==> src/rtl/fetch_seq_ctrl.sv <==
// rtl/fetch_seq_ctrl.sv - fetch-stage sequencer between PC register, instruction memory and F/D register
module fetch_seq_ctrl #(
    parameter logic [31:0] RESET_PC = 32'h00003000,
    parameter int          CNT_W    = 32
) (
    input  logic             Clk,
    input  logic             Reset,
    input  logic [31:0]      PC,
    input  logic             Stall,
    input  logic             Redirect,
    output logic             En,
    output logic             imem_req,
    output logic [31:0]      imem_addr,
    input  logic             imem_gnt,
    input  logic             imem_rvalid,
    input  logic [31:0]      imem_rdata,
    output logic             instr_valid,
    output logic [31:0]      instr,
    output logic [31:0]      instr_pc,
    output logic [CNT_W-1:0] wait_cnt
);

    typedef enum logic [1:0] {IDLE, REQ, WAIT, HOLD} state_t;

    state_t      state, state_nxt;
    logic        kill;
    logic [31:0] inflight_pc;
    logic [31:0] hold_instr;
    logic [31:0] hold_pc;
    logic [31:0] last_pc;

    localparam logic [CNT_W-1:0] CNT_ONE = {{(CNT_W-1){1'b0}}, 1'b1};

    always_ff @(posedge Clk) begin
        if (!Reset) begin
            state       <= IDLE;
            kill        <= 1'b0;
            inflight_pc <= RESET_PC;
            hold_instr  <= 32'h0;
            hold_pc     <= RESET_PC;
            last_pc     <= RESET_PC;
            wait_cnt    <= '0;
        end else begin
            state <= state_nxt;
            case (state)
                REQ: begin
                    if (imem_gnt) begin
                        inflight_pc <= PC;
                        kill        <= Redirect;
                    end
                end
                WAIT: begin
                    if (wait_cnt != '1)
                        wait_cnt <= wait_cnt + CNT_ONE;
                    if (imem_rvalid) begin
                        if (kill) begin
                            kill <= 1'b0;
                        end else if (!Redirect && Stall) begin
                            hold_instr <= imem_rdata;
                            hold_pc    <= inflight_pc;
                        end
                    end else if (Redirect) begin
                        // the pending response now belongs to a squashed path
                        kill <= 1'b1;
                    end
                end
                default: ;
            endcase
            // instr_pc keeps the last PC shown to decode when nothing is valid
            if (instr_valid)
                last_pc <= instr_pc;
        end
    end

    always_comb begin
        state_nxt = state;
        case (state)
            IDLE: state_nxt = REQ;
            REQ:  if (imem_gnt) state_nxt = WAIT;
            WAIT: begin
                if (imem_rvalid)
                    state_nxt = (kill || Redirect || !Stall) ? REQ : HOLD;
            end
            HOLD: if (Redirect || !Stall) state_nxt = REQ;
            default: state_nxt = IDLE;
        endcase
    end

    always_comb begin
        En          = 1'b0;
        imem_req    = 1'b0;
        imem_addr   = PC;
        instr_valid = 1'b0;
        instr       = 32'h0;
        instr_pc    = last_pc;
        if (!Reset) begin
            instr_pc = RESET_PC;
        end else begin
            case (state)
                REQ: begin
                    imem_req = 1'b1;
                    En       = Redirect;
                end
                WAIT: begin
                    if (imem_rvalid) begin
                        if (kill || Redirect) begin
                            En = Redirect;
                        end else if (!Stall) begin
                            instr_valid = 1'b1;
                            instr       = imem_rdata;
                            instr_pc    = inflight_pc;
                            En          = 1'b1;
                        end
                    end else begin
                        En = Redirect;
                    end
                end
                HOLD: begin
                    if (Redirect) begin
                        En = 1'b1;
                    end else begin
                        instr_valid = 1'b1;
                        instr       = hold_instr;
                        instr_pc    = hold_pc;
                        En          = !Stall;
                    end
                end
                default: ;
            endcase
        end
    end

endmodule

==> config.mk <==
export PLATFORM = asap7
export DESIGN_NAME = fetch_seq_ctrl
export DESIGN_NICKNAME = d
export VERILOG_FILES = /design/src/rtl/fetch_seq_ctrl.sv
export SDC_FILE = /design/constraint.sdc
export NUM_CORES = 1
export LEC_CHECK = 0
export CORE_ASPECT_RATIO = 1.5
export CORE_MARGIN = 1
export CORE_UTILIZATION = 33
export CORNER = BC
export DETAILED_ROUTE_END_ITERATION = 8
export DONT_BUFFER_PORTS = 1
export GPL_ROUTABILITY_DRIVEN = 0
export PLACE_DENSITY = 0.54
export SETUP_SLACK_MARGIN = 30.0
export SYNTH_ARGS = -nofsm -noshare
export SYNTH_HDL_FRONTEND = slang
export SYNTH_SLANG_ARGS = --single-unit
==> constraint.sdc <==
# times in ps, capacitances in fF
create_clock -name Clk -period 300 [get_ports Clk]
set_input_delay 60 -clock Clk [delete_from_list [all_inputs] [get_ports Clk]]
set_output_delay 60 -clock Clk [all_outputs]
set_load 2 [all_outputs]
==> results of run 1 <==
logic make-up (layout without fill, tap and decap cells):
group / Yosys count / count (layout) / share of synthesized area (%)
buffers and inverters: 222 / 189 / 10.9
AND/OR/NAND/NOR: 234 / 234 / 17.8
flip-flops: 163 / 163 / 39.1
AO/OA/AOI/OAI: 341 / 341 / 32.2
worst reg2reg max path, stage delays in order (launching register included):
cell      delay (ps)
DFFHQNx1          52
OR5x2             52
NOR2x1            21
AND4x1            47
BUFx6f            26
OR4x1             23
AND3x1            19
metal layers:
layer	share of wire, %	GRT usage (%)	up-vias
M1	-	-	3295
M2	40	18.0	4724
M3	47	15.1	491
M4	9.7	3.41	107
M5	4.0	2.55	0
M6	0	0	0
M7	0	0	-
power by group through the flow:
| stage | Sequential, mW | Clock [mW] | Combinational, mW |
|---|---|---|---|
| after global routing | 0.859 | 1.15 | 0.142 |
| after detailed placement | 0.884 | 0 | 0.112 |
| after CTS | 0.859 | 1.12 | 0.128 |
| after floorplan | 0.882 | 0 | 0.135 |
| final | 0.859 | 1.11 | 0.136 |
| after global placement | 0.884 | 0 | 0.112 |
layout make-up:
| cell class | instances | area (um2) | area share [%] |
|---|---|---|---|
| clock buffers | 24 | 7.32 | 5.49 |
| clock inverters | 7 | 0.642 | 0.481 |
| inverters | 106 | 4.69 | 3.52 |
| multi-input cells | 575 | 61.4 | 46.0 |
| flip-flops and latches | 163 | 47.6 | 35.7 |
| well taps | 172 | 5.02 | 3.76 |
| repair buffers | 51 | 6.74 | 5.05 |
| repair inverters | 1 | 0.0583 | 0.0437 |
cells in the mapped netlist, types with 10 or more instances:
library cell	instances
OA211x2	129
AO32x1	32
OR4x1	17
AND2x2	40
INVx1	106
NAND2x1	66
AO21x1	53
AND3x1	17
OR3x1	19
BUFx2	112
OAI21x1	10
DFFHQNx1	163
OAI22x1	30
OR2x2	40
OR5x1	11
OA21x2	67
flip-flops by register name, indices dropped and copies added (netlist names):
signal       count
hold_pc         32
state            2
wait_cnt        32
hold_instr      32
kill             1
inflight_pc     32
last_pc         32
what timing repair did:
item	CTS	global route
pin swaps	21	16
gates resized for setup	48	18
endpoints found under the hold margin	0	0
setup buffers	12	5
cloned	8	4
setup endpoints to repair	65	66
final timing paths:
kind	to	cells after the start
worst max-delay path	instr_pc[3]	7
worst min register to register	last_pc[12]$_SDFFE_PN1P_	1
worst min-delay path	last_pc[15]$_SDFFE_PN0P_	1
worst max register to register	wait_cnt[20]$_SDFFE_PN0P_	6
per-stage QoR:
step | worst slack, ps | hold slack, ps | area, um2
after detailed placement | 31.6 | 37.1 | 120
after floorplan | 53.3 | 36.2 | 121
after global placement | 29.9 | 36.9 | 120
after global routing | -0.00752 | 4.14 | 133
after CTS | 8.72 | 0.276 | 131
final | 8.59 | 7.22 | 133
==> results.ini, run 1 <==
[worst_setup_path]
cp_max_fo=9
cp_slowest_cell=DFFHQNx1
crit_arrival_ps=231
critPathRequiredTime_ps=240
critPathKind=reg2out
cpPeakStageDelay_ps=40
rrSetupSlack_ps=50
endpoint_kind=output port
worstReg2RegStart=wait_cnt[0]$_SDFFE_PN0P_
crit_chain=INVx1 -> OR4x2 -> BUFx6f -> BUFx4f -> NAND2x1 -> OA211x2 -> OA21x2
cp.buffers_inverters=3
crit_family=simple AND/OR/NAND/NOR gates
crit_path_start=kill$_SDFFE_PN0P_
critPathLaunchType=flop

[clocking]
clk_latency_ps=62
cts.sink_count=163
clk_path_buf_depth=2
postCtsHoldBufs=0
cts_max_level=4
cts_made_buffers=17
clockRootBuffer=BUFx8
cts_tree=done
clk_pin_slew_ps=12

[synth]
yosysWarnings=1
postSynthCellCount=960
synth_fp_nets=1030
synth_area_um2=121
synth-seq-cells=163
ys_top_cells_by_area=DFFHQNx1 39%, OA211x2 12%, BUFx2 6.7%
yosysTopAreaCellShare_pct=39.1
ys_seq_area_share_pct=39.1
async_flop_share_pct=0
synth.avg_cell_area_um2=0.127
synth_largest_area_cell=DFFHQNx1
synthFlopType=DFFHQNx1
synth_cell_types=31

[run_status]
status=completed

[floorplanning]
start_util_pct=33.5
num_rows=86
ioPinCount=201
die_w_um=17.7
core-area_um2=362
dieArea_um2=450
die_height_um=25.5

[finish]
fillerInstances=1718
layout_commonest_cell=DFFHQNx1
area.growth.synth_to_final_pct=9.80
fin_cells=1099
final_util_pct=36.8
drive_above_1_share_pct=41.1
mostFrequentLayoutCells=161 x DFFHQNx1, 129 x OA211x2, 104 x INVx1
layout.nets=985
num_antenna_cells=0

[sta]
hold_viol=0
setup_viol=0
slew-limit-headroom_pct=19.8
max_freq_mhz=3430
finalMaxSlewViolations=0
min_period_ps=291
worst_pin_slew_ps=257
setup_tns_ps=0
fin_crit_sh_pct=97.1
finClkSkew_ps=6.61
rsz0062_at_grt=yes

[routing]
vias_per_cell=7.84
drt_wl_total_mm=3.04
wl_m2_mm=1.20
vias=8617
drt_iter0_drc=217
drc=0
drtPass1Iterations=5
wl_m3_mm=1.42
wl_per_cell_um=2.77
postRouteAntennaNets=0
wl_m4_um=294

[hold_path]
hold_class=in2reg
min_from=Reset

[pwr]
leakage_nw=94.0
power_density_nw_per_um2=15800
p_sw_mw=0.468
intPower_mw=1.63
seqPwrFrac_pct=40.9
p_sw_share_pct=22.3
pwr-share-comb_pct=6.5
ir_drop_uv=5670
finalPower_mw=2.10
clkPwrFrac_pct=52.7

[placed_design]
numPortBuffers=0
dp.cells=1039
dp_hpwl_mm=1.87

[global_routing]
grt_pass1_wl_mm=4.46
grt_max_degree=217
overflow=0
grt_pass1_vias=7895
grt.total_usage_pct=7.96

[run]
drv_cap=0

Note: power is estimated with default switching activity, not from simulation.
==> run 2, diff against run 1 <==
--- a/config.mk
+++ b/config.mk
@@ -7,12 +7,12 @@
 export LEC_CHECK = 0
 export CORE_ASPECT_RATIO = 1.5
 export CORE_MARGIN = 1
-export CORE_UTILIZATION = 33
+export CORE_UTILIZATION = 47
 export CORNER = BC
 export DETAILED_ROUTE_END_ITERATION = 8
 export DONT_BUFFER_PORTS = 1
 export GPL_ROUTABILITY_DRIVEN = 0
-export PLACE_DENSITY = 0.54
+export PLACE_DENSITY = 0.69
 export SETUP_SLACK_MARGIN = 30.0
 export SYNTH_ARGS = -nofsm -noshare
 export SYNTH_HDL_FRONTEND = slang
==> results.ini, run 2 (synthesis gave the netlist of run 1 again) <==
[pwr]
ir_drop_uv=4430  ; -22%
leakage_nw=92.0  ; -2.1%
power_density_nw_per_um2=13600  ; -13%

[sta]
setup_slack_ps=-80.1  ; -88.7 ps
min_period_ps=380  ; +88.7 ps
fin_crit_sh_pct=127  ; +30 points
setup_viol=25  ; +25
finalMaxSlewViolations=101  ; +101
rsz0062_at_grt=yes
hold_viol=0  ; unchanged
finClkSkew_ps=5.96  ; -0.647 ps
worst_pin_slew_ps=423  ; +167 ps
max_freq_mhz=2630  ; -23%
setup_tns_ps=-476  ; -476 ps
slew-limit-headroom_pct=-32.3  ; -52 points

[placed_design]
numPortBuffers=0  ; unchanged
pre_cts_slack_ps=30.7  ; -0.858 ps
dp_hpwl_mm=1.70  ; -8.9%
dp.cells=1012  ; -2.6%
place_area_um2=120  ; -0.51%

[finish]
mostFrequentLayoutCells=162 x DFFHQNx1, 129 x OA211x2, 104 x INVx1
fin_cells=1105  ; +0.55%
num_antenna_cells=0  ; unchanged
layout.nets=1020  ; +3.6%
drive_above_1_share_pct=42.8  ; +1.7 points
area.growth.synth_to_final_pct=8.59
final_util_pct=51.9  ; +15 points
design_area_um2=132  ; -1.1%
layout_commonest_cell=DFFHQNx1

[global_routing]
grt_pass1_vias=7869  ; -0.33%
grt_pass1_wl_mm=4.16  ; -6.6%
grt_max_degree=217  ; unchanged
overflow=0  ; unchanged
grt.total_usage_pct=9.91  ; +2.0 points

[routing]
wl_m3_mm=1.37  ; -3.5%
drc=0  ; unchanged
wl_m2_mm=1.02  ; -15%
wl_m4_um=295  ; +0.34%
drt_wl_total_mm=2.81  ; -7.6%
drt_iter0_drc=239  ; +10%
vias_per_cell=8.14  ; +3.9%
postRouteAntennaNets=0  ; unchanged
wl_per_cell_um=2.54  ; -8.1%
vias=8998  ; +4.4%
drtPass1Iterations=4  ; -1

[floorplanning]
die_height_um=21.7  ; -15%
ioPinCount=201  ; unchanged
dieArea_um2=328  ; -27%
start_util_pct=47.8  ; +14 points
core-area_um2=254  ; -30%
die_w_um=15.1  ; -14%
num_rows=72  ; -16%

[clocking]
clk_latency_ps=66  ; +4 ps
cts_made_buffers=17  ; unchanged
clockRootBuffer=BUFx4
cts_tree=done
clk_pin_slew_ps=14  ; +3 ps
cts.sink_count=163  ; unchanged
cts_max_level=4  ; unchanged
clk_path_buf_depth=2  ; unchanged

[worst_setup_path]
cp_slowest_cell=OA211x2
worst_r2r_endpoint=wait_cnt[17]$_SDFFE_PN0P_
cp_num_cells=2  ; -5
cpPeakStageDelay_ps=115  ; +75 ps
cp_max_fo=216  ; +207
worstReg2RegStart=state[0]$_SDFFE_PN0P_
critPathRequiredTime_ps=240  ; about the same
crit_arrival_ps=320  ; +89 ps
cp.buffers_inverters=0  ; -3
crit_path_end=instr_pc[12]
reg2reg_depth=10  ; +4
rrSetupSlack_ps=52  ; +2 ps
critPathKind=in2out
crit_chain=OA211x2 -> OAI21x1
crit_path_start=Reset
critPathLaunchType=input pin
crit_family=compound AO/OA/AOI/OAI gates
endpoint_kind=output port

[run_status]
violations=slew limit, setup timing
status=finished, violations left

[run]
drv_cap=0  ; unchanged

[hold_path]
hold_class=in2reg

-- run 2: changes by cell type in the layout (fill, tap and decap cells not counted), sizes merged --
cell / before / now
INV: 114 / 111
BUF: 75 / 111
OR4: 19 / 20
-- run 2: per-layer routing --
layer	vias up	global-route usage, %	share of wire [%]
M1	3367	-	-
M2	4860	21.8	36
M3	624	19.5	49
M4	145	3.79	11
M5	2	3.56	4.3
M6	0	0	0
M7	-	0	0
-- run 2: cell type report --
cell class / count / area, um2
Multi-Input combinational cell: 576 / 61.4
Sequential cell: 163 / 47.5
Clock buffer: 25 / 5.00
Timing Repair Buffer: 86 / 8.68
Inverter: 106 / 4.69
Fill cell: 1265 / 122
Tap cell: 144 / 4.20
Clock inverter: 5 / 0.423
-- run 2: stage by stage --
step,power [mW],hold WS [ps]
floorplan,1.02,36.2
global placement,0.993,36.8
detailed placement,0.994,37.2
CTS,1.79,1.54
global route,1.84,0.866
finish,1.80,5.75
-- run 2: what timing repair did --
action                                  in CTS  in global routing
cloned                                      10                  1
endpoints found under the hold margin        0                 32
endpoints found under the setup margin      66                 66
resized for setup                           40                 11
hold buffers                                 0                 32
pin swaps                                   26                 15
setup buffers                               14                  6
-- run 2: how the worst min path moves through the flow --
stage                              from                        to  slack, ps  cells past startpoint
2_1_floorplan  last_pc[12]$_SDFFE_PN1P_  last_pc[12]$_SDFFE_PN1P_         36                      1
3_3_place_gp   last_pc[13]$_SDFFE_PN1P_  last_pc[13]$_SDFFE_PN1P_         37                      1
3_5_place_dp   last_pc[13]$_SDFFE_PN1P_  last_pc[13]$_SDFFE_PN1P_         37                      1
4_1_cts                           Reset  last_pc[15]$_SDFFE_PN0P_          2                      1
5_1_grt                     imem_rvalid         kill$_SDFFE_PN0P_        0.9                      2
6_report                          Reset  last_pc[15]$_SDFFE_PN0P_          6                      1
-- run 2: report_power, final --
part	internal [mW]	switching, mW	total (mW)	leakage, nW
Clock	0.476	0.324	0.799	5.06
Combinational	0.0720	0.0721	0.144	60.4
Sequential	0.848	0.00936	0.857	26.6
==> run 3, diff against run 2 <==
--- a/config.mk
+++ b/config.mk
@@ -7,12 +7,12 @@
 export LEC_CHECK = 0
 export CORE_ASPECT_RATIO = 1.5
 export CORE_MARGIN = 1
-export CORE_UTILIZATION = 47
+export CORE_UTILIZATION = 59
 export CORNER = BC
 export DETAILED_ROUTE_END_ITERATION = 8
 export DONT_BUFFER_PORTS = 1
 export GPL_ROUTABILITY_DRIVEN = 0
-export PLACE_DENSITY = 0.69
+export PLACE_DENSITY = 0.82
 export SETUP_SLACK_MARGIN = 30.0
 export SYNTH_ARGS = -nofsm -noshare
 export SYNTH_HDL_FRONTEND = slang
==> results.ini, run 3 (synthesis gave the netlist of run 1 again) <==
[sta]
hold_viol=0  ; unchanged
slew-limit-headroom_pct=-13.1  ; +19 points
rsz0062_at_grt=yes
max_freq_mhz=3080  ; +17%
min_period_ps=324  ; -55.8 ps
worst_pin_slew_ps=362  ; -61.5 ps
finClkSkew_ps=4.40  ; -1.56 ps
setup_slack_ps=-24.3  ; +55.8 ps
finalMaxSlewViolations=72  ; -29%
worst_hold_slack_ps=2.97  ; -2.78 ps
setup_viol=2  ; -92%
fin_crit_sh_pct=108  ; -19 points

[worst_setup_path]
critPathKind=in2out
endpoint_kind=output port
cp.buffers_inverters=0  ; unchanged
cp_slowest_cell=OA211x2
crit_family=compound AO/OA/AOI/OAI gates
cpPeakStageDelay_ps=95  ; -20 ps
critPathRequiredTime_ps=240  ; about the same
cp_max_fo=214  ; -0.93%
crit_arrival_ps=264  ; -56 ps
critPathLaunchType=input pin
crit_chain=OA211x2 -> OAI21x1

[global_routing]
grt_pass1_wl_mm=4.02  ; -3.5%
grt_pass1_vias=8000  ; +1.7%
grt.total_usage_pct=11.5  ; +1.5 points
grt_max_degree=217  ; unchanged
overflow=0  ; unchanged

[floorplanning]
start_util_pct=60.3  ; +12 points
die_w_um=13.7  ; -9.3%
die_height_um=19.6  ; -9.8%
dieArea_um2=268  ; -18%
num_rows=64  ; -11%
core-area_um2=202  ; -21%
ioPinCount=201  ; unchanged

[finish]
multi_input_area_um2=61.4  ; about the same
area.growth.synth_to_final_pct=7.58
drive_above_1_share_pct=41.1  ; -1.7 points
fillerInstances=988  ; -22%
mostFrequentLayoutCells=162 x DFFHQNx1, 129 x OA211x2, 104 x INVx1
num_antenna_cells=0  ; unchanged
design_area_um2=131  ; -0.93%
regArea_um2=47.5  ; unchanged
layout.nets=994  ; -2.5%
layout_commonest_cell=DFFHQNx1

[routing]
drtPass1Iterations=4  ; unchanged
drt_iter0_drc=298  ; +25%
drc=0  ; unchanged
wl_per_cell_um=2.44  ; -3.8%
drt_wl_total_mm=2.60  ; -7.3%
postRouteAntennaNets=0  ; unchanged
vias_per_cell=8.30  ; +1.9%
vias=8840  ; -1.8%

[clocking]
clockRootBuffer=BUFx4
cts_made_buffers=17  ; unchanged
cts_max_level=4  ; unchanged
clk_latency_ps=64  ; -2 ps
cts_tree=done
clk_pin_slew_ps=15  ; about the same
cts.sink_count=163  ; unchanged
clk_path_buf_depth=2  ; unchanged

[pwr]
ir_drop_uv=5280  ; +19%
leakage_nw=91.9  ; -0.20%
power_density_nw_per_um2=14600  ; +6.8%

[placed_design]
dp_hpwl_mm=1.65  ; -3.1%
numPortBuffers=0  ; unchanged
place_area_um2=119  ; -0.41%

[hold_path]
hold_class=in2reg

[run_status]
status=finished, violations left
violations=slew limit, setup timing

[run]
drv_cap=0  ; unchanged

## run 3: metal layers
layer  track usage (%)  share of wire, %  wire length (um)
M7                   0                 0                 0
M6                   0                 0                 0
M5                3.52               4.1               107
M4                4.52                11               286
M3                23.1                50              1290
M2                24.7                35               914
## run 3: cell type report
type,count,area share (%)
Clock inverter,8,0.781
Sequential cell,163,36.4
Timing Repair Buffer,59,5.04
Multi-Input combinational cell,577,47.0
Inverter,106,3.59
Clock buffer,24,4.36
Tap cell,128,2.86
## run 3: worst paths after layout
check	slack, ps	start	cells after the start	endpoint
setup / recovery	-24	Reset	2	instr_pc[12]
hold / removal	3	Reset	1	last_pc[30]$_SDFFE_PN0P_
setup reg to reg	50	wait_cnt[0]$_SDFFE_PN0P_	6	wait_cnt[26]$_SDFFE_PN0P_
hold reg to reg	37	last_pc[13]$_SDFFE_PN1P_	1	last_pc[13]$_SDFFE_PN1P_
## run 3: timing repair
action | CTS | global route
setup endpoints to repair | 65 | 65
resized for setup | 28 | 13
hold endpoints to repair | 0 | 8
hold buffers | 0 | 6
gates cloned | 5 | 3
setup buffers | 17 | 5
pin swaps | 22 | 4
## run 3: where the power goes
part | internal (mW) | switching, mW
Combinational | 0.0645 | 0.0698
Sequential | 0.847 | 0.00923
Clock | 0.565 | 0.350
## run 3: stage by stage
stage | power, mW | setup WS (ps) | setup TNS, ps | util (%) | cells
2_1_floorplan | 1.02 | 53.3 | 0 | - | 960
3_3_place_gp | 0.992 | 33.2 | 0 | 59.2 | 997
3_5_place_dp | 0.993 | 32.4 | 0 | 59.2 | 997
4_1_cts | 1.90 | -0.304 | -0.507 | 64.1 | 1051
5_1_grt | 1.94 | -5.05 | -37.6 | 64.8 | 1065
6_report | 1.91 | -24.3 | -44.4 | 64.8 | 1065
